This run uses the IHP SG13G2 PDK with a modified .lib file. The gates' delay, capacitance and power values were changed, so the results differ from those of the original IHP SG13G2. The other PDK files (.lef, .gds, wire RC) are unchanged.

## src/rtl/lane_gate_pkg.sv

```systemverilog
// rtl/lane_gate_pkg.sv - shared types and default timing for the barrier lane arbiter
package lane_gate_pkg;

    typedef enum logic [2:0] {
        IDLE      = 3'd0,
        OPENING   = 3'd1,
        WAIT_PASS = 3'd2,
        CLOSING   = 3'd3,
        EVAC      = 3'd4
    } lane_state_t;

    localparam logic DIR_ENT = 1'b0;
    localparam logic DIR_SAI = 1'b1;

    localparam int DEF_CAPACITY     = 8;
    localparam int DEF_OPEN_CYCLES  = 4;
    localparam int DEF_CLOSE_CYCLES = 4;
    localparam int DEF_PASS_TIMEOUT = 64;
    localparam int DEF_TMR_W        = 8;

endpackage

```

## src/rtl/lane_req_arb.sv

```systemverilog
// rtl/lane_req_arb.sv - entry/exit eligibility and tie-break for the shared lane
module lane_req_arb
    import lane_gate_pkg::*;
#(
    parameter bit RR_EN = 1'b0
) (
    input  logic req_ent,
    input  logic req_sai,
    input  logic full,
    input  logic occ_nz,
    input  logic last_grant,
    output logic win_dir,
    output logic win_valid
);

    logic ent_ok;
    logic sai_ok;

    always_comb begin
        ent_ok    = req_ent && !full;
        sai_ok    = req_sai && occ_nz;
        win_valid = ent_ok || sai_ok;
        win_dir   = DIR_SAI;
        if (ent_ok && sai_ok) begin
            // Round-robin favours the direction not served last; fixed mode favours exit.
            win_dir = RR_EN ? ~last_grant : DIR_SAI;
        end else if (ent_ok) begin
            win_dir = DIR_ENT;
        end
    end

endmodule

```

## src/rtl/lane_gate_arbiter.sv

```systemverilog
// rtl/lane_gate_arbiter.sv - shared entry/exit barrier sequencer; RR_ARB_EN enables round-robin tie-break
module lane_gate_arbiter
    import lane_gate_pkg::*;
#(
    parameter int CAPACITY     = DEF_CAPACITY,
    parameter int OPEN_CYCLES  = DEF_OPEN_CYCLES,
    parameter int CLOSE_CYCLES = DEF_CLOSE_CYCLES,
    parameter int PASS_TIMEOUT = DEF_PASS_TIMEOUT,
    parameter int TMR_W        = DEF_TMR_W
) (
    input  logic       clk,
    input  logic       reset,
    input  logic       req_ent,
    input  logic       req_sai,
    input  logic       pass_done,
    input  logic [7:0] occupancy,
    input  logic       emergencia,
    output logic       gate_open,
    output logic       lane_dir,
    output logic       grant_ent,
    output logic       grant_sai,
    output logic       increment,
    output logic       decrement,
    output logic       full,
    output logic       busy
);

    localparam logic [TMR_W-1:0] OPEN_LAST  = TMR_W'(OPEN_CYCLES - 1);
    localparam logic [TMR_W-1:0] CLOSE_LAST = TMR_W'(CLOSE_CYCLES - 1);
    localparam logic [TMR_W-1:0] PASS_LAST  = TMR_W'(PASS_TIMEOUT - 1);

    lane_state_t      state;
    logic [TMR_W-1:0] timer;
    logic [TMR_W-1:0] timer_nxt;
    logic             win_dir;
    logic             win_valid;
    logic             last_grant;
    logic             occ_nz;

    assign full      = ({24'd0, occupancy} >= 32'(CAPACITY));
    assign busy      = (state != IDLE);
    assign occ_nz    = |occupancy;
    assign timer_nxt = (timer == '1) ? timer : timer + 1'b1;

`ifdef RR_ARB_EN
    localparam bit RR_EN = 1'b1;
    logic served;

    assign served = (state == WAIT_PASS) && (pass_done || (timer >= PASS_LAST));

    always_ff @(posedge clk or negedge reset) begin
        if (!reset) begin
            last_grant <= DIR_SAI;
        end else if (served) begin
            last_grant <= lane_dir;
        end
    end
`else
    localparam bit RR_EN = 1'b0;
    assign last_grant = DIR_SAI;
`endif

    lane_req_arb #(
        .RR_EN(RR_EN)
    ) u_arb (
        .req_ent   (req_ent),
        .req_sai   (req_sai),
        .full      (full),
        .occ_nz    (occ_nz),
        .last_grant(last_grant),
        .win_dir   (win_dir),
        .win_valid (win_valid)
    );

    always_ff @(posedge clk or negedge reset) begin
        if (!reset) begin
            state     <= IDLE;
            timer     <= '0;
            gate_open <= 1'b0;
            lane_dir  <= DIR_ENT;
            grant_ent <= 1'b0;
            grant_sai <= 1'b0;
            increment <= 1'b0;
            decrement <= 1'b0;
        end else begin
            increment <= 1'b0;
            decrement <= 1'b0;
            timer     <= timer_nxt;
            if (emergencia) begin
                // A vehicle clearing in the same cycle as the alarm is still counted.
                if (state == WAIT_PASS && pass_done) begin
                    increment <= (lane_dir == DIR_ENT);
                    decrement <= (lane_dir == DIR_SAI);
                end else if (state == EVAC && pass_done && occ_nz) begin
                    decrement <= 1'b1;
                end
                state     <= EVAC;
                timer     <= '0;
                gate_open <= 1'b1;
                lane_dir  <= DIR_SAI;
                grant_ent <= 1'b0;
                grant_sai <= 1'b0;
            end else begin
                case (state)
                    IDLE: begin
                        if (win_valid) begin
                            state     <= OPENING;
                            timer     <= '0;
                            gate_open <= 1'b1;
                            lane_dir  <= win_dir;
                            grant_ent <= (win_dir == DIR_ENT);
                            grant_sai <= (win_dir == DIR_SAI);
                        end
                    end
                    OPENING: begin
                        if (timer >= OPEN_LAST) begin
                            state <= WAIT_PASS;
                            timer <= '0;
                        end
                    end
                    WAIT_PASS: begin
                        if (pass_done || (timer >= PASS_LAST)) begin
                            increment <= pass_done && (lane_dir == DIR_ENT);
                            decrement <= pass_done && (lane_dir == DIR_SAI);
                            state     <= CLOSING;
                            timer     <= '0;
                            gate_open <= 1'b0;
                            grant_ent <= 1'b0;
                            grant_sai <= 1'b0;
                        end
                    end
                    CLOSING: begin
                        if (timer >= CLOSE_LAST) begin
                            state <= IDLE;
                            timer <= '0;
                        end
                    end
                    EVAC: begin
                        decrement <= pass_done && occ_nz;
                        state     <= CLOSING;
                        timer     <= '0;
                        gate_open <= 1'b0;
                    end
                    default: begin
                        state     <= IDLE;
                        timer     <= '0;
                        gate_open <= 1'b0;
                        grant_ent <= 1'b0;
                        grant_sai <= 1'b0;
                    end
                endcase
            end
        end
    end

endmodule

```

## config.mk

```make
export PLATFORM = ihp-sg13g2
export DESIGN_NAME = lane_gate_arbiter
export DESIGN_NICKNAME = d
export VERILOG_FILES = /design/src/rtl/lane_gate_pkg.sv /design/src/rtl/lane_req_arb.sv /design/src/rtl/lane_gate_arbiter.sv
export SDC_FILE = /design/constraint.sdc
export NUM_CORES = 1
export LEC_CHECK = 0
export BUFFER_PORTS_ARGS = -buffer_cell sg13g2_buf_2
export CELL_PAD_IN_SITES_DETAIL_PLACEMENT = 1
export CELL_PAD_IN_SITES_GLOBAL_PLACEMENT = 1
export CORE_MARGIN = 20
export CORE_UTILIZATION = 45
export DETAILED_ROUTE_END_ITERATION = 10
export LIB_FILES = /design/modified/sg13g2_stdcell_typ_1p20V_25C.lib
export PLACE_DENSITY = 0.87
export SYNTH_ARGS = -nofsm -noshare
export SYNTH_HDL_FRONTEND = slang
export SYNTH_HIERARCHICAL = 1
export SYNTH_SLANG_ARGS = --single-unit
```

## constraint.sdc

```tcl
create_clock -name clk -period 4.5 [get_ports clk]
set_input_delay 0.675 -clock clk [delete_from_list [all_inputs] [get_ports clk]]
set_output_delay 0.675 -clock clk [all_outputs]
set_load 0.005 [all_outputs]
```

## ihp-sg13g2_excerpts/config.mk

```make
# From ihp-sg13g2/config.mk (excerpt)
# A value set with ?= is a default, which the design's own settings replace.
export DONT_USE_CELLS += \
sg13g2_lgcp_1 \
sg13g2_sighold \
sg13g2_slgcp_1 \
sg13g2_dfrbp_2
export MIN_ROUTING_LAYER    ?= Metal2
export MAX_ROUTING_LAYER    ?= Metal5
```

## ihp-sg13g2_excerpts/tech.lef

```lef
# From ihp-sg13g2/lef/sg13g2_tech.lef (excerpt)
LAYER Metal2
  TYPE ROUTING ;
  DIRECTION VERTICAL ;
  PITCH 0.48 ;
  WIDTH 0.20 ;
END Metal2
LAYER Metal3
  TYPE ROUTING ;
  DIRECTION HORIZONTAL ;
  PITCH 0.42 ;
  WIDTH 0.20 ;
END Metal3
LAYER Metal4
  TYPE ROUTING ;
  DIRECTION VERTICAL ;
  PITCH 0.48 ;
  WIDTH 0.20 ;
END Metal4
LAYER Metal5
  TYPE ROUTING ;
  DIRECTION HORIZONTAL ;
  PITCH 0.42 ;
  WIDTH 0.20 ;
END Metal5
# From ihp-sg13g2/lef/sg13g2_stdcell.lef (excerpt)
SITE CoreSite
  CLASS CORE ;
  SIZE 0.48 BY 3.78 ;
END CoreSite
```

## ihp-sg13g2_excerpts/setRC.tcl

```tcl
# From ihp-sg13g2/setRC.tcl (excerpt)
# kohm/um and pF/um, for estimates until the routed wires are extracted.
set_layer_rc -layer Metal2 -resistance 2.53519E-03 -capacitance 1.69121E-04
set_layer_rc -layer Metal3 -resistance 1.54329E-03 -capacitance 1.82832E-04
set_layer_rc -layer Metal4 -resistance 6.31424E-04 -capacitance 1.66454E-04
set_layer_rc -layer Metal5 -resistance 6.84051E-04 -capacitance 8.57431E-05
set_wire_rc -signal -resistance 2.07259E-03 -capacitance 1.73072E-04
set_wire_rc -clock -resistance 2.48603E-03 -capacitance 1.44812E-04
```

## ihp-sg13g2_excerpts/modified/cells.lib

```liberty
/* modified .lib (not the original values) */
/* An excerpt, not the whole library; the values are the modified ones that the flow read. Cells:
   for some kinds of gate, the type with the most total area after synthesis (run 1). It also covers
   part of the worst setup path after synthesis (run 1). Some of that path's arcs have their delay
   table, with only the index points near the path's slews and loads. Of an arc's conditions, only
   those that set its delay on the path are kept. Further tables are examples, with their first few
   index points only. Other cells, attributes and tables are omitted. */
/* /design/modified/sg13g2_stdcell_typ_1p20V_25C.lib (modified) */
library (sg13g2_stdcell_typ_1p20V_25C) {
  delay_model : table_lookup;
  capacitive_load_unit (1,pf);
  leakage_power_unit : "1pW";
  time_unit : "1ns";
  voltage_unit : "1V";
  input_threshold_pct_fall : 50;
  input_threshold_pct_rise : 50;
  nom_voltage : 1.2;
  output_threshold_pct_fall : 50;
  output_threshold_pct_rise : 50;
  slew_lower_threshold_pct_fall : 20;
  slew_lower_threshold_pct_rise : 20;
  slew_upper_threshold_pct_fall : 80;
  slew_upper_threshold_pct_rise : 80;
  power_lut_template (POWER_7x7ds1) {
    variable_1 : input_transition_time;
    variable_2 : total_output_net_capacitance;
  }
  lu_table_template (TIMING_DELAY_7x7ds1) {
    variable_1 : input_net_transition;
    variable_2 : total_output_net_capacitance;
  }
  power_lut_template (passive_POWER_7x1ds1) {
    variable_1 : input_transition_time;
  }
  cell (sg13g2_a21oi_1) {
    area : 9.072;
    cell_leakage_power : 107.608;
    pin (Y) {
      direction : "output";
      function : "!((A1*A2)+B1)";
      timing () {
        related_pin : "A1";
        timing_sense : negative_unate;
        timing_type : combinational;
        cell_fall (TIMING_DELAY_7x7ds1) {
          index_1 ("0.0186, 0.0966");
          index_2 ("0.001, 0.0234");
          values ( \
            "0.0481744, 0.163818", \
            "0.0837318, 0.21507" \
          );
        }
      }
      internal_power () {
        related_pin : "B1";
        rise_power (POWER_7x7ds1) {
          index_1 ("0.0186, 0.0966, 0.174");
          index_2 ("0.001, 0.0234");
          values ( \
            "0.00196225, 0.00235377", \
            "0.00191024, 0.00213601", \
            "0.00204499, 0.00206903" \
          );
        }
      }
    }
    pin (A1) {
      direction : "input";
      capacitance : 0.00400851;
    }
    pin (A2) {
      direction : "input";
      capacitance : 0.00405582;
    }
    pin (B1) {
      direction : "input";
      capacitance : 0.00382813;
    }
  }
  cell (sg13g2_a22oi_1) {
    area : 10.8486;
    pin (Y) {
      direction : "output";
      function : "!((A1*A2)+(B1*B2))";
      timing () {
        related_pin : "B1";
        timing_sense : negative_unate;
        timing_type : combinational;
        when : "(A1 * !A2)";
        cell_rise (TIMING_DELAY_7x7ds1) {
          index_1 ("0.0186, 0.0966, 0.174");
          index_2 ("0.001, 0.0234");
          values ( \
            "0.0695549, 0.230928", \
            "0.106864, 0.274777", \
            "0.132313, 0.316753" \
          );
        }
      }
    }
    pin (A1) {
      direction : "input";
      capacitance : 0.0041278;
    }
    pin (A2) {
      direction : "input";
      capacitance : 0.00411727;
    }
    pin (B1) {
      direction : "input";
      capacitance : 0.00404037;
    }
    pin (B2) {
      direction : "input";
      capacitance : 0.00401047;
    }
  }
  cell (sg13g2_and2_1) {
    area : 9.072;
    cell_leakage_power : 218.8;
    pin (X) {
      direction : "output";
      function : "(A*B)";
      timing () {
        related_pin : "A";
        timing_sense : positive_unate;
        timing_type : combinational;
        cell_rise (TIMING_DELAY_7x7ds1) {
          index_1 ("0.0186, 0.0966");
          index_2 ("0.001, 0.0234");
          values ( \
            "0.0934795, 0.190466", \
            "0.138867, 0.237225" \
          );
        }
      }
    }
    pin (A) {
      direction : "input";
      capacitance : 0.00261884;
    }
    pin (B) {
      direction : "input";
      capacitance : 0.0026122;
    }
  }
  cell (sg13g2_buf_2) {
    area : 9.072;
    cell_leakage_power : 248.717;
    pin (X) {
      direction : "output";
      function : "A";
      timing () {
        related_pin : "A";
        timing_sense : positive_unate;
        timing_type : combinational;
        cell_rise (TIMING_DELAY_7x7ds1) {
          index_1 ("0.0186, 0.0966");
          index_2 ("0.001, 0.0468, 0.078");
          values ( \
            "0.0874665, 0.196875, 0.265149", \
            "0.145873, 0.256968, 0.325166" \
          );
        }
      }
    }
    pin (A) {
      direction : "input";
      capacitance : 0.00264545;
    }
  }
  cell (sg13g2_dfrbpq_1) {
    area : 48.9888;
    cell_leakage_power : 495.201;
    pin (Q) {
      direction : "output";
      function : "IQ";
      timing () {
        related_pin : "CLK";
        timing_sense : non_unate;
        timing_type : rising_edge;
        cell_rise (TIMING_DELAY_7x7ds1) {
          index_1 ("0.0186, 0.0966, 0.174");
          index_2 ("0.001, 0.0234, 0.039");
          values ( \
            "0.243847, 0.345627, 0.4132", \
            "0.302457, 0.405135, 0.472889", \
            "0.342501, 0.44499, 0.512727" \
          );
        }
      }
    }
    pin (CLK) {
      direction : "input";
      capacitance : 0.00315744;
      internal_power () {
        rise_power (passive_POWER_7x1ds1) {
          index_1 ("0.0186, 0.0966");
          values ( \
            "0.0113782, 0.0109803" \
          );
        }
      }
    }
    pin (D) {
      direction : "input";
      capacitance : 0.00161837;
    }
    pin (RESET_B) {
      direction : "input";
      capacitance : 0.00579879;
    }
    ff (IQ,IQN) {
      clear : "RESET_B'";
      clocked_on : "CLK";
      next_state : "D";
    }
  }
  cell (sg13g2_inv_1) {
    area : 5.4432;
    cell_leakage_power : 70.5636;
    pin (Y) {
      direction : "output";
      function : "!(A)";
      timing () {
        related_pin : "A";
        timing_sense : negative_unate;
        timing_type : combinational;
        cell_rise (TIMING_DELAY_7x7ds1) {
          index_1 ("0.0186, 0.0966");
          index_2 ("0.001, 0.0234");
          values ( \
            "0.0222099, 0.0916887", \
            "0.0430201, 0.137569" \
          );
        }
      }
    }
    pin (A) {
      direction : "input";
      capacitance : 0.00369901;
    }
  }
  cell (sg13g2_mux2_1) {
    area : 18.144;
    cell_leakage_power : 189.681;
    pin (X) {
      direction : "output";
      function : "(!S*A0)+(S*A1)";
      timing () {
        related_pin : "A0";
        timing_sense : positive_unate;
        timing_type : combinational;
        cell_rise (TIMING_DELAY_7x7ds1) {
          index_1 ("0.0186, 0.0966, 0.174");
          index_2 ("0.001, 0.0234");
          values ( \
            "0.104202, 0.197346", \
            "0.151042, 0.244625", \
            "0.182917, 0.277677" \
          );
        }
      }
    }
    pin (A0) {
      direction : "input";
      capacitance : 0.00347569;
    }
    pin (A1) {
      direction : "input";
      capacitance : 0.00360576;
    }
    pin (S) {
      direction : "input";
      capacitance : 0.00631289;
    }
  }
  cell (sg13g2_nand2_1) {
    area : 7.2576;
    cell_leakage_power : 113.744;
    pin (Y) {
      direction : "output";
      function : "!(A*B)";
    }
    pin (A) {
      direction : "input";
      capacitance : 0.0040403;
    }
    pin (B) {
      direction : "input";
      capacitance : 0.00416937;
    }
  }
  cell (sg13g2_nand2b_1) {
    area : 9.072;
    pin (Y) {
      direction : "output";
      function : "!(!A_N*B)";
      timing () {
        related_pin : "B";
        timing_sense : negative_unate;
        timing_type : combinational;
        cell_fall (TIMING_DELAY_7x7ds1) {
          index_1 ("0.0186, 0.0966, 0.174");
          index_2 ("0.001, 0.0234");
          values ( \
            "0.0317985, 0.111305", \
            "0.051382, 0.141091", \
            "0.0633578, 0.167018" \
          );
        }
      }
    }
    pin (A_N) {
      direction : "input";
      capacitance : 0.00313905;
    }
    pin (B) {
      direction : "input";
      capacitance : 0.00423552;
    }
  }
  cell (sg13g2_nor2_1) {
    area : 7.2576;
    cell_leakage_power : 100.337;
    pin (Y) {
      direction : "output";
      function : "!(A+B)";
    }
    pin (A) {
      direction : "input";
      capacitance : 0.00316231;
    }
    pin (B) {
      direction : "input";
      capacitance : 0.00303582;
    }
  }
  cell (sg13g2_nor2b_1) {
    area : 9.072;
    pin (Y) {
      direction : "output";
      function : "!(A+!B_N)";
      timing () {
        related_pin : "B_N";
        timing_sense : positive_unate;
        timing_type : combinational;
        cell_fall (TIMING_DELAY_7x7ds1) {
          index_1 ("0.0186, 0.0966, 0.174");
          index_2 ("0.001, 0.0234");
          values ( \
            "0.0730716, 0.14002", \
            "0.114482, 0.182894", \
            "0.140187, 0.209815" \
          );
        }
      }
    }
    pin (A) {
      direction : "input";
      capacitance : 0.00304042;
    }
    pin (B_N) {
      direction : "input";
      capacitance : 0.00235657;
    }
  }
  cell (sg13g2_o21ai_1) {
    area : 9.072;
    cell_leakage_power : 157.034;
    pin (Y) {
      direction : "output";
      function : "!((A1+A2)*B1)";
      timing () {
        related_pin : "B1";
        timing_sense : negative_unate;
        timing_type : combinational;
        when : "(!A1 * A2)";
        cell_fall (TIMING_DELAY_7x7ds1) {
          index_1 ("0.0186, 0.0966, 0.174");
          index_2 ("0.001, 0.0234");
          values ( \
            "0.0409135, 0.168064", \
            "0.0687671, 0.220973", \
            "0.0835577, 0.266202" \
          );
        }
      }
      internal_power () {
        related_pin : "B1";
        rise_power (POWER_7x7ds1) {
          index_1 ("0.0186, 0.0966, 0.174");
          index_2 ("0.001, 0.0234, 0.039");
          values ( \
            "0.00189875, 0.00247455, 0.002466", \
            "0.0017268, 0.00220992, 0.00225361", \
            "0.00189305, 0.00204774, 0.00220062" \
          );
        }
      }
    }
    pin (A1) {
      direction : "input";
      capacitance : 0.00370871;
    }
    pin (A2) {
      direction : "input";
      capacitance : 0.00367466;
    }
    pin (B1) {
      direction : "input";
      capacitance : 0.00353059;
    }
  }
  cell (sg13g2_or2_1) {
    area : 9.072;
    cell_leakage_power : 167.747;
    pin (X) {
      direction : "output";
      function : "(A+B)";
      timing () {
        related_pin : "B";
        timing_sense : positive_unate;
        timing_type : combinational;
        cell_rise (TIMING_DELAY_7x7ds1) {
          index_1 ("0.0186, 0.0966");
          index_2 ("0.001, 0.0234");
          values ( \
            "0.078808, 0.177902", \
            "0.130411, 0.230557" \
          );
        }
      }
    }
    pin (A) {
      direction : "input";
      capacitance : 0.00367844;
    }
    pin (B) {
      direction : "input";
      capacitance : 0.00342271;
    }
  }
  cell (sg13g2_tiehi) {
    area : 7.2576;
    cell_leakage_power : 79.5506;
    pin (L_HI) {
      direction : "output";
      function : "1";
    }
  }
  cell (sg13g2_xnor2_1) {
    area : 14.5152;
    cell_leakage_power : 251.249;
    pin (Y) {
      direction : "output";
      function : "!(A^B)";
      timing () {
        related_pin : "A";
        timing_sense : non_unate;
        timing_type : combinational;
        cell_rise (TIMING_DELAY_7x7ds1) {
          index_1 ("0.0186, 0.0966, 0.174");
          index_2 ("0.001, 0.0234");
          values ( \
            "0.084314, 0.288943", \
            "0.127004, 0.338804", \
            "0.153523, 0.381869" \
          );
        }
      }
    }
    pin (A) {
      direction : "input";
      capacitance : 0.0075332;
    }
    pin (B) {
      direction : "input";
      capacitance : 0.00681834;
    }
  }
}
```

# results with the modified .lib
* Word level (Yosys, flattened, before mapping) *
Index checks and enable logic that the tools add are counted.

cells by class
  add/subtract/negate cells = 1
  magnitude comparators = 3
  equal/unequal tests = 11
  multiplexer cells = 35
  bitwise operators = 2
  reduce and logical (&&, ||, !) cells = 23

operators by type and width
  operator               count
  $mux W8                5
  $pmux W8 S3            1
  $mux W1                19
  $mux W3                5
  $pmux W3 S5            1
  $logic_and A1 B1 Y1    9
  $pmux W1 S3            3
  $add A8 B1 Y8 const B  1
  $eq A8 B8 Y1 const B   1
  $ge A8 B2 Y1 const B   1
  $ge A8 B4 Y1 const B   1
  $ge A8 B6 Y1 const B   1
  $reduce_or A8 Y1       1
  $eq A3 B2 Y1 const B   2
  $ne A3 B2 Y1 const B   2
  $ne A3 B3 Y1 const B   2
  $reduce_and A3 Y1      2
  $ne A2 B1 Y1 const B   2
  $reduce_and A4 Y1      1
  $reduce_bool A2 Y1     2
  $eq A3 B1 Y1 const B   1
  $eq A3 B3 Y1 const B   1
  $logic_not A3 Y1       1
  $reduce_bool A3 Y1     1
  other kinds (7)        9

storage, ports and cells
  register bits after elaboration = 17
  input bits = 14
  output and inout bits = 8
  logic and storage cells = 83

* Longest topological paths before layout *
Gate-level depths: netlist (run 1).

  depth in word-level cells = 9
  mapped depth = 10
  gate-level depth less buffers = 10

* Modules after synthesis *
The synthesis (run 1) kept the hierarchy.

by module, submodules not included
  module             times used  cells an instance  area each (um^2)  sequential area each (um^2)
  lane_gate_arbiter  1           105                1694.5            832.8
  lane_req_arb       1           4                  36.3              0.0

* Worst setup path before layout (run 1) *
No wires, ideal clock.

  path type = input -> register
  from = input occupancy[7]
  to = register grant_ent
  library setup time = 0.189 ns
  data arrival time = 2.109 ns
  required time = 4.311 ns
  setup slack = 2.202 ns
  stages on the path = 10
  path buffers = 0
  cell sequence = nor4_1 nand2b_1 or4_1 nand2_1 o21ai_1 nor2b_1 a22oi_1 or2_1 a21oi_1 a21o_1

on the way
  elaborated cells on any way between the ends = 15
  classes of those cells = 1 x order compare; 1 x eq/ne; 5 x mux; 1 x bitwise; 7 x reduce/logical

RTL lines
  what                         RTL line                  source
  start: declaration           lane_gate_arbiter.sv:16   input logic [7:0] occupancy,
  $ge A8 B4 Y1                 lane_gate_arbiter.sv:40   assign full = ({24'd0, occupancy} >= 32'(CAPACITY));
  via full                     lane_gate_arbiter.sv:24   output logic full,
  $logic_not A1 Y1             lane_req_arb.sv:20        ent_ok = req_ent && !full;
  $logic_and A1 B1 Y1          lane_req_arb.sv:20
  $logic_or A1 B1 Y1           lane_req_arb.sv:22        win_valid = ent_ok || sai_ok;
  via win_valid                lane_gate_arbiter.sv:36   logic win_valid;
  $ne A3 B2 Y1 (no line)       --
  $reduce_and A3 Y1 (no line)  --
  end signal: assignment       lane_gate_arbiter.sv:111  grant_ent <= (win_dir == DIR_ENT);
  end: declaration             lane_gate_arbiter.sv:20   output logic grant_ent,

The timed path passes the listed nets, and every way through them passes these cells. The select of a mux whose other input is x is not followed.
A chain may end at the register's enable or synchronous reset.

* Final worst setup path (run 1) *
  from = input occupancy[7]
  to = register grant_sai

on the way
  elaborated cells on any way between the ends = 14
  classes of those cells = 1 x order compare; 1 x eq/ne; 5 x mux; 7 x reduce/logical

RTL lines
  what                         RTL line                  source
  $reduce_or A8 Y1             lane_gate_arbiter.sv:42   assign occ_nz = |occupancy;
  via occ_nz                   lane_gate_arbiter.sv:38   logic occ_nz;
  $logic_and A1 B1 Y1          lane_req_arb.sv:21        sai_ok = req_sai && occ_nz;
  $logic_or A1 B1 Y1           lane_req_arb.sv:22
  via win_valid                lane_gate_arbiter.sv:36
  $ne A3 B2 Y1 (no line)       --
  $reduce_and A3 Y1 (no line)  --
  end signal: assignment       lane_gate_arbiter.sv:112  grant_sai <= (win_dir == DIR_SAI);
  end: declaration             lane_gate_arbiter.sv:21   output logic grant_sai,

The timed path passes the listed nets, and every way through them passes these cells. The select of a mux whose other input is x is not followed.

* Use of the excerpt's cells after synthesis (run 1) *
cells by type
  library cell      count  area of all instances (um^2)
  dfrbpq_1          17     832.8
  a21oi_1           10     90.7
  o21ai_1           8      72.6
  nand2_1           8      58.1
  a22oi_1           5      54.2
  nor2_1            7      50.8
  or2_1             4      36.3
  xnor2_1           2      29.0
  and2_1            3      27.2
  inv_1             5      27.2
  buf_2             2      18.1
  mux2_1            1      18.1
  nor2b_1           2      18.1
  nand2b_1          1      9.1
  tiehi             1      7.3
  other types (17)  33     381.0
  total             109    1730.7

* Slew, load and delay along the worst setup path after synthesis (run 1) *
No wires, ideal clock.

launch
  path type = input -> register
  input arrival = 0.6750 ns

arc by arc
  library cell  pins      edge in and out  input slew (ns)  output load (pF)  cell delay (ns)  output arrival (ns)
  nor4_1        A to Y    fall to rise     0.0000           0.0044            0.1864           0.8614
  nand2b_1      B to Y    rise to fall     0.1679           0.0151            0.1268           0.9882
  or4_1         D to X    fall to fall     0.0949           0.0079            0.2914           1.2796
  nand2_1       B to Y    fall to rise     0.0873           0.0080            0.0620           1.3416
  o21ai_1       B1 to Y   rise to fall     0.0486           0.0165            0.1463           1.4879
  nor2b_1       B_N to Y  fall to fall     0.1556           0.0077            0.1549           1.6428
  a22oi_1       B1 to Y   fall to rise     0.0793           0.0035            0.1172           1.7599
  or2_1         B to X    rise to rise     0.0947           0.0040            0.1424           1.9024
  a21oi_1       A1 to Y   rise to fall     0.0457           0.0034            0.0736           1.9760
  a21o_1        B1 to X   fall to fall     0.0605           0.0016            0.1334           2.1094

end of the path
  data arrival time = 2.1094 ns
  required time = 4.3110 ns
  setup slack = 2.2016 ns

# results with the modified .lib
==> results of run 1 <==
## final timing paths
path,to,slack (ns),depth (start not counted)
worst max register to register,timer[3],2.66,5
max in group asynchronous,gate_open,3.25,2
min in group asynchronous,timer[7],0.72,1
worst min-delay path,gate_open,0.46,2
worst min register to register,gate_open,0.46,2
worst max-delay path,grant_sai,2.23,11
## worst reg2reg max path: cells and delay by family, from the launching register on
family	cells	stage delay, ns
flops	1	0.40
compound gates	2	0.47
simple gates	3	0.76
## flip-flops by register name, indices dropped and copies added (netlist names)
name and count:
decrement 1, gate_open 1, grant_ent 1, grant_sai 1
increment 1, lane_dir 1, state 3, timer 8
## report_power, final
| group | total (µW) | internal (µW) | switching, µW |
|---|---|---|---|
| combinational | 48.0 | 18.8 | 29.2 |
| sequential | 221 | 216 | 5.19 |
| clock | 72.2 | 32.0 | 40.1 |
| total | 341 | 267 | 74.5 |
## routing by layer
layer   routed length [µm]  up-vias  global-route usage [%]
Metal5                   0        -                       0
Metal4                  48        0                  0.0927
Metal3                1700        8                    8.47
Metal2                2050      411                    13.1
Metal1                   -      451                       -
## layout make-up
class / instances / area, µm²
repair buffers: 26 / 227
flip-flops and latches: 17 / 833
clock buffers: 5 / 45.4
clock inverters: 3 / 16.3
fillers: 251 / 1520
multi-input cells: 80 / 809
inverters: 6 / 34.5
## placed cells by master, fill, tap and decap left out, drive strengths merged
master,instances
a21o,4
a21oi,10
a22oi,5
and2,3
and3,1
and4,2
buf,31
dfrbpq,17
inv,9
mux2,1
nand2,8
nand2b,1
nand3,5
nand3b,2
nand4,1
nor2,8
nor2b,2
nor3,4
nor4,5
o21ai,8
or2,4
or3,1
or4,1
xnor2,2
xor2,2
## per-stage QoR
| stage | cell area (µm²) | hold WS [ns] |
|---|---|---|
| after global routing | 1970 | 0.510 |
| after global placement | 1900 | 0.427 |
| after detailed placement | 1900 | 0.433 |
| after CTS | 1970 | 0.472 |
| final | 1970 | 0.461 |
| after floorplan | 1720 | 0.412 |
==> results summary, run 1 <==
The placer's final routability congestion estimate is 0.577. The buffers plus inverters on the worst setup path is 1. Input and output buffers added on the ports amount to 21.

The aggregate global-route resource usage is 5.27%. The number of setup buffers added after CTS is 0. The number of DRC violations after detailed routing came out at 0. The number of rows in the core area came out at 15. Tracing the worst setup path back leads to its startpoint at occupancy[7]. The kind of launch point of the worst setup path is a primary input. Setup violations remaining at the end of the flow were counted as 0.

The number of primary I/O pins is 22. The power density over cell area is 174 nW/µm². The area growth from synthesis to layout is 14.0%. Cells with a size suffix above 1 make up 22.6% of the layout. The number of warnings issued by yosys came out at 4.

Entering global routing, the biggest net connects 9 pins. The via count of the first global-routing pass came out at 924. The transition time at the pin with the least slew margin came out at 0.365 ns. The cell at the slowest stage of the critical path is sg13g2_or4_1.

The synthesized netlist net count is 122. After detailed routing, the average wire length per cell comes to 27.7 µm. Walking the worst path, the cells encountered are buf_2 > nor4_1 > nand2b_1 > or4_1 > nand2_1 > o21ai_1 > nor2b_1 > a22oi_1 > or2_1 > a21oi_1 > a21o_1. In this run, the number of DRC markers left after iteration 0 of detailed routing was 74. The overall die area came out at 10400 µm². The post-route fraction of the period consumed by the critical path came out at 50.4%.

The time the worst path needs with I/O delays and setup came out at 2.27 ns. The power after layout is 341 µW. At the later pin of the worst-skew pair, clock insertion delay measures 0.33 ns.

The floorplan die width is 102 µm. The maximum root-to-sink buffer count is 2. The routed layout has 870 vias. The longest individual stage delay on the worst path came out at 0.32 ns. The H-tree level count came out at 2. Dividing the synthesized area by the synthesized cell count gives 16.0 µm². The flow ran to the end, and the final reports show no timing, DRC or antenna violations.

Synthesis produced 108 cells. The top achievable clock speed is 441 MHz. The count of non-filler cells in the finished layout is 137.

The number of nets in the layout came out at 150. The worst path required time came out at 4.66 ns. The sum of routed wire length over all layers came out at 3800 µm.

The startpoint identified for the worst register-to-register timing path is timer[0]. The quantity of hold-fixing buffers added after cts came out at 0. The share of the core filled with cells came out at 56.4%. The global-route wire length before repair came out at 6000 µm. The worst path meets setup with 2.23 ns of slack. The clock transition at the registers of the reported paths is 0.10 ns. 0 antenna diodes ended up in the layout. The netlist area before placement is 1720 µm². The clock tree from TritonCTS is built. The largest clock skew in the final design is 0.0169 ns.

The final number of hold-violating endpoints is 0. The core footprint came out at 3480 µm². Clock tree synthesis selected as its root buffer the cell sg13g2_buf_2. The worst min-delay path startpoint is gate_open.

The critical path is of the in -> reg type. The total grt overflow is 0. The via-per-instance ratio is 6.35. The path class of the tightest hold or removal check is reg -> reg. The number of max-fanout violations in the final report came to 0. The number of maximum-capacitance constraint violations is 0.

The number of clock buffers added by TritonCTS is 5. The initial antenna violation count is 0. The worst-case IR drop observed on VDD is 1.18 mV. The pre-CTS worst setup slack came out at 1.87 ns. Along the worst path, the maximum fanout reaches 5.

The initial utilization of the core area, before any placement, comes to 49.5%. The leakage power summed over all cells came out at 0.115 µW. In this run the vertical extent of the chip is 102 µm. Broken down by cell family, the worst path's largest delay share belongs to simple AND/OR/NAND/NOR gates. Setup repair after global routing left no endpoint under its margin. The max-slew violation total from the final report is 0. STA classifies the critical path endpoint as a flip-flop. The worst slew slack as a fraction of its limit came out at 85.4%. The number of antenna-violating nets in the routed design is 0. The tap cell count came out at 0. Including well taps, the total number of placed cells is 129. The number of clock sinks is 17. The worst endpoint data arrival time is 2.43 ns. The post-CTS resize count is 0. For the final routed database, the setup TNS stands at 0 ns. The first-pass detailed-route iteration total is 4.

After legalization and detailed placement, the total HPWL measured 2980 µm.
No activity file was read; power rests on OpenSTA's default activity.
==> inputs of run 2 (changes only) <==
- CORE_UTILIZATION: 45 -> 42
- PLACE_DENSITY: 0.87 -> 0.82
- clock period: 4.5 -> 2.2 ns (I/O delays scaled with it)
# results with the modified .lib
==> run 2 against run 1 <==
Against the previous run:
- non-clock buffer count rose by 1
- wire length fell by 2.8%
- worst hold slack got worse by 0.21 ns
- first-iteration DRC count fell by 57%
- clock skew fell by 0.011 ns
- largest cell class unchanged
- highest routed layer unchanged
==> results summary, run 2 (synthesis results as in run 1) <==
The start-to-end type of the worst setup path is in -> reg. The global-route wire length before repair is 5850 µm (-2.5%). The post-route fraction of the period consumed by the critical path is 86.1%. The sum of routed wire length over all layers is 3690 µm (-2.8%). The depth of the worst register-to-register path came to 5 (unchanged).

The largest net degree at the start of global routing came out at 9 (unchanged). The tap cell count came to 0 (unchanged). The run finished with clean final reports. The startpoint identified for the worst hold timing path is emergencia. The number of port buffers came out at 21 (unchanged). In this run the worst hold path is classified as in -> reg. The number of rows in the core area is 16 (+1). The floorplan die width is 104 µm (+2.1%). The number of max-fanout violations in the final report came out at 0 (unchanged). The aggregate global-route resource usage is 5.10% (-0.17 points).

The worst path required time is 2.37 ns (-2.29 ns). The kind of launch point of the worst setup path is a primary input. The maximum root-to-sink buffer count is 2 (unchanged). The clock transition at the registers of the reported paths came to 0.09 ns (about the same).

The critical path launch point is occupancy[7]. The starting density of the core came out at 44.6% (-4.8 points). The post-CTS resize count came out at 0 (unchanged). The number of cells on the worst hold path was 1 (-1).

The largest clock skew in the final design is 0.00614 ns (-0.0107 ns). The clock latency at the later pin of the worst-skew pair came out at 0.32 ns (about the same). The worst register-to-register path begins at timer[0]. The initial antenna violation count was 0 (unchanged). The final number of hold-violating endpoints came out at 0 (unchanged). Setup repair after global routing left no endpoint under its margin. The max-slew violation total from the final report came out at 0 (unchanged). The antenna cell count came out at 0 (unchanged). The via count of the first global-routing pass is 926 (+0.22%). The wire length per cell after detailed routing came out at 26.7 µm (-3.5%). The total CTS buffers came out at 5 (unchanged). The peak ir drop on the vdd network came to 2.64 mV (+120%). The largest registers in the layout are timer: 8 flops, state: 3 flops. Timing would allow up to 528 MHz.

The placer's final routability congestion estimate is 0.500 (-13%). The Metal3 capacity usage during global routing came out at 8.17% (-0.30 points). The tree is rooted in a sg13g2_buf_2. The worst-case hold slack came out at 0.250 ns (-0.211 ns).

The smallest clock period supported by the final layout is computed as 1.90 ns. The power density over cell area is 351 nW/µm² (+100%). The first-pass detailed-route iteration total is 4 (unchanged). The final-report setup violation count was 0 (unchanged).

Metal2 is the most crowded layer. The number of nets in the layout was 151 (+0.67%). The library cell used most frequently in the layout, excluding fill and tap cells, is sg13g2_buf_2. The share of the core filled with cells came out at 51.1% (-5.3 points). The growth of design area from synthesis to finish is 14.4%. The total via count after detailed routing was 873 (+0.34%).

The largest fanout on the critical path is 4 (-1). The number of maximum-capacitance constraint violations is 0 (unchanged). The via-per-instance ratio was 6.33 (-0.38%). The setup fix buffers added after clock tree synthesis is 0 (unchanged).

The number of primary I/O pins came out at 22 (unchanged). Ranked by flip-flop count, first place goes to timer. The quantity of hold-fixing buffers added after cts is 0 (unchanged).

The share of layout cells above drive strength 1 came out at 22.5% (-0.16 points). The number of clock sinks came to 17 (unchanged). The half-perimeter wire length of the detailed placement result is 3000 µm (+0.79%). In the layout the commonest cells are sg13g2_buf_2, sg13g2_dfrbpq_1, sg13g2_a21oi_1.

The number of flip-flops in the largest register came out at 8 (unchanged). The global routing usage on Metal2 came out at 12.8% (-0.27 points). The Metal4 track utilization from global routing is 0% (-0.093 points).

TritonCTS built the clock tree. The overall die area came out at 10800 µm² (+4.3%). The total grt overflow is 0 (unchanged). The worst slew slack as a fraction of its limit came to 85.5% (+0.092 points).

The transition time at the pin with the least slew margin is 0.363 ns (-0.00230 ns). The core footprint is 3860 µm² (+11%). The H-tree level count is 2 (unchanged).

The number of antenna-violating nets in the routed design is 0 (unchanged). STA classifies the critical path endpoint as a flip-flop. The leakage power summed over all cells came out at 0.148 µW (+28%). The number of DRC violations after detailed routing came out at 0 (unchanged).

The worst endpoint data arrival time is 2.06 ns (-0.37 ns). The violation count after the first detailed-routing iteration came to 32 (-57%). The chip height came to 104 µm (+2.1%).
## run 2: power breakdown
| group | total (µW) | internal (µW) | switching (µW) |
|---|---|---|---|
| Clock | 143 | 65.2 | 77.3 |
| Sequential | 455 | 442 | 12.3 |
| Combinational | 95.0 | 38.7 | 56.3 |
## run 2: metal layers
layer | routed length, µm | part of all wire (%) | vias up
Metal1 | - | - | 452
Metal4 | 114 | 3.1 | 0
Metal5 | 0 | 0 | -
Metal3 | 1680 | 46 | 19
Metal2 | 1890 | 51 | 402
## run 2: layout make-up
cell class / count / area [µm²]
inverter: 6 / 34.5
sequential: 17 / 833
clock buffer: 5 / 45.4
clock inverter: 3 / 16.3
fill: 281 / 1890
timing repair buffer: 27 / 234
multi-input combinational: 80 / 809
## run 2: final timing paths
| path | to | slack [ns] |
|---|---|---|
| worst max-delay path | grant_ent | 0.30 |
| max in group asynchronous | timer[0] | 1.28 |
| worst min-delay path | state[2] | 0.25 |
| worst max register to register | timer[2] | 0.36 |
| min in group asynchronous | state[1] | 0.38 |
| worst min register to register | gate_open | 0.48 |
## run 2: critical path, stage by stage
cell and delay, ns:
sg13g2_buf_2 0.10, sg13g2_nor4_1 0.26, sg13g2_nand2b_1 0.15, sg13g2_or4_1 0.33, sg13g2_nand2_1 0.07, sg13g2_o21ai_1 0.15, sg13g2_nor2b_1 0.16, sg13g2_a22oi_1 0.13
sg13g2_or2_1 0.15, sg13g2_a21oi_1 0.09, sg13g2_a21o_1 0.14
## run 2: through the flow
step                setup TNS, ns  worst slack, ns  std cells  cell area (µm²)  total power, µW
floorplan                       0            0.247        108             1720              524
global placement                0            0.111        130             1910              557
detailed placement         -0.103          -0.0498        130             1910              561
CTS                             0            0.325        138             1970              696
global route                    0            0.200        138             1970              718
finish                          0            0.305        138             1970              692
==> inputs of run 3 (changes only) <==
- PLACE_DENSITY: 0.82 -> 0.88
- clock period: 2.2 -> 2.09 ns (I/O delays scaled with it)
# results with the modified .lib
==> run 3 against run 2 <==
Against the previous run:
- worst setup slack worse by 0.038 ns
- clock skew about the same
- critical endpoint is now timer[3]
- die area unchanged
- first-iteration DRC count down 6.3%
==> results summary, run 3 (synthesis results as in run 1) <==
The violation count after the first detailed-routing iteration is 30 (-6.3%). The register with the most flip-flops in the final layout is timer. The library cell used most frequently in the layout, excluding fill and tap cells, is sg13g2_buf_2. The class of the most critical hold timing path is in -> reg. The largest clock skew in the final design is 0.00604 ns (-0.0000972 ns). The worst endpoint data arrival time is 1.94 ns (-0.12 ns).

The standard cell area after detailed placement is 1920 µm² (+0.38%). The transition time at the pin with the least slew margin is 0.385 ns (+0.0221 ns). The total CTS buffers came out at 5 (unchanged).

The share of layout cells above drive strength 1 is 22.3% (-0.16 points). The max-slew violation total from the final report is 0 (unchanged). The worst slew slack as a fraction of its limit is 84.6% (-0.88 points). The number of primary I/O pins came out at 22 (unchanged). The overall die area came out at 10800 µm² (unchanged). The flow ran to the end, and the final reports show no timing, DRC or antenna violations. The leakage power summed over all cells is 0.147 µW (-0.27%). The placer's final routability congestion estimate is 0.591 (+18%).

The number of nets in the layout is 152 (+0.66%). The sum of routed wire length over all layers is 3690 µm (about the same). The filler cell count in the final layout is 280 (-0.36%).

The chip height came out at 104 µm (unchanged). The number of maximum-capacitance constraint violations is 0 (unchanged). The largest fanout on the critical path was 5 (+1). The first-pass detailed-route iteration total is 4 (unchanged). The final-report setup violation count came to 0 (unchanged). The final critical-path setup slack came to 0.267 ns (-0.0382 ns). The worst path required time is 2.21 ns (-0.16 ns). The power density over cell area came to 371 nW/µm² (+5.8%).

The kind of launch point of the worst setup path is a flip-flop. The number of max-fanout violations in the final report came out at 0 (unchanged). The time the worst path needs with I/O delays and setup came out at 1.82 ns. The starting density of the core came out at 44.6% (unchanged). The wire length per cell after detailed routing is 26.5 µm (-0.80%). The area growth from synthesis to layout is 14.8%.

TritonCTS built the clock tree. The H-tree level count came out at 2 (unchanged). The global-route wire length before repair was 6030 µm (+3.1%). Derived from the worst setup path, the maximum achievable clock frequency is 548 MHz. The initial antenna violation count came out at 0 (unchanged). The post-CTS resize count came to 0 (unchanged).

The number of flip-flops in the largest register is 8 (unchanged). The antenna cell count came to 0 (unchanged). The total via count after detailed routing came out at 875 (+0.23%). The number of clock sinks is 17 (unchanged). The count of non-filler cells in the finished layout is 139 (+0.72%).

The quantity of hold-fixing buffers added after cts is 0 (unchanged). The number of rows in the core area is 16 (unchanged). The final number of hold-violating endpoints was 0 (unchanged). The worst setup path is of the reg -> reg kind. The aggregate global-route resource usage came out at 5.11% (+0.0097 points). The share of the core filled with cells is 51.3% (+0.19 points). The library cells used most frequently in the layout, excluding fill and tap cells, are sg13g2_buf_2, sg13g2_dfrbpq_1, sg13g2_a21oi_1. The final design area excluding fillers came out at 1980 µm² (+0.37%). The largest registers in the layout are timer: 8 flops, state: 3 flops. The tree is rooted in a sg13g2_buf_2. The via-per-instance ratio came out at 6.29 (-0.49%).

The setup fix buffers added after clock tree synthesis is 0 (unchanged). The core footprint came to 3860 µm² (unchanged). The total grt overflow is 0 (unchanged). The pre-CTS worst setup slack came out at -0.0490 ns (+0.000712 ns). The worst path uses 87.2% of the clock period. The clock latency at the later pin of the worst-skew pair is 0.32 ns (about the same). The via count of the first global-routing pass is 934 (+0.86%). Setup repair after global routing left no endpoint under its margin.

The maximum root-to-sink buffer count was 2 (unchanged). The number of cells after detailed placement came out at 131 (+0.77%). The floorplan die width came out at 104 µm (unchanged). The number of port buffers came to 21 (unchanged). STA classifies the critical path endpoint as a flip-flop. The clock transition at the registers of the reported paths came out at 0.10 ns (about the same). The number of antenna-violating nets in the routed design was 0 (unchanged).

The worst-case hold slack came out at 0.218 ns (-0.0326 ns). The half-perimeter wire length of the detailed placement result was 2950 µm (-1.8%). The largest net degree at the start of global routing came out at 9 (unchanged).

The tap cell count was 0 (unchanged). The peak ir drop on the vdd network came to 2.60 mV (-1.7%). The number of DRC violations after detailed routing is 0 (unchanged).
run 3: area by class of cell:
cell class                 count  area, µm²  share of cell area (%)
sequential                    17        833                    42.1
clock buffer                   5       45.4                    2.29
inverter                       6       34.5                    1.74
clock inverter                 3       16.3                   0.825
timing repair buffer          28        241                    12.2
multi-input combinational     80        809                    40.9
run 3: worst max-delay path, cell delays in order (launching register included):
cell	delay (ns)
sg13g2_dfrbpq_1	0.40
sg13g2_and4_2	0.23
sg13g2_and3_2	0.19
sg13g2_nor4_2	0.33
sg13g2_a21oi_1	0.33
sg13g2_a21oi_1	0.14
run 3: per-stage QoR:
stage	setup TNS [ns]	power (µW)
finish	0	735
global route	0	763
CTS	0	738
detailed placement	-0.0955	592
global placement	0	586
floorplan	0	551
run 3: per-layer routing:
metal	routed length (µm)	up-vias	part of all wire (%)	GRT usage, %
Metal5	0	-	0	0
Metal4	50	0	1.4	0
Metal3	1680	9	46	8.27
Metal2	1960	411	53	12.8
Metal1	-	455	-	-
run 3: worst paths after layout:
check / cells after the start / from / slack [ns] / end
setup reg to reg: 5 / timer[0] / 0.27 / timer[3]
max in group asynchronous: 2 / reset / 1.24 / timer[3]
hold reg to reg: 2 / gate_open / 0.47 / gate_open
setup / recovery: 5 / timer[0] / 0.27 / timer[3]
min in group asynchronous: 1 / reset / 0.29 / increment
hold / removal: 1 / emergencia / 0.22 / state[2]
run 3: power by group:
group	switching, µW	internal, µW	total [µW]
registers	13.7	465	479
clock network	86.5	68.9	156
logic	59.9	40.6	101
total	160	575	735
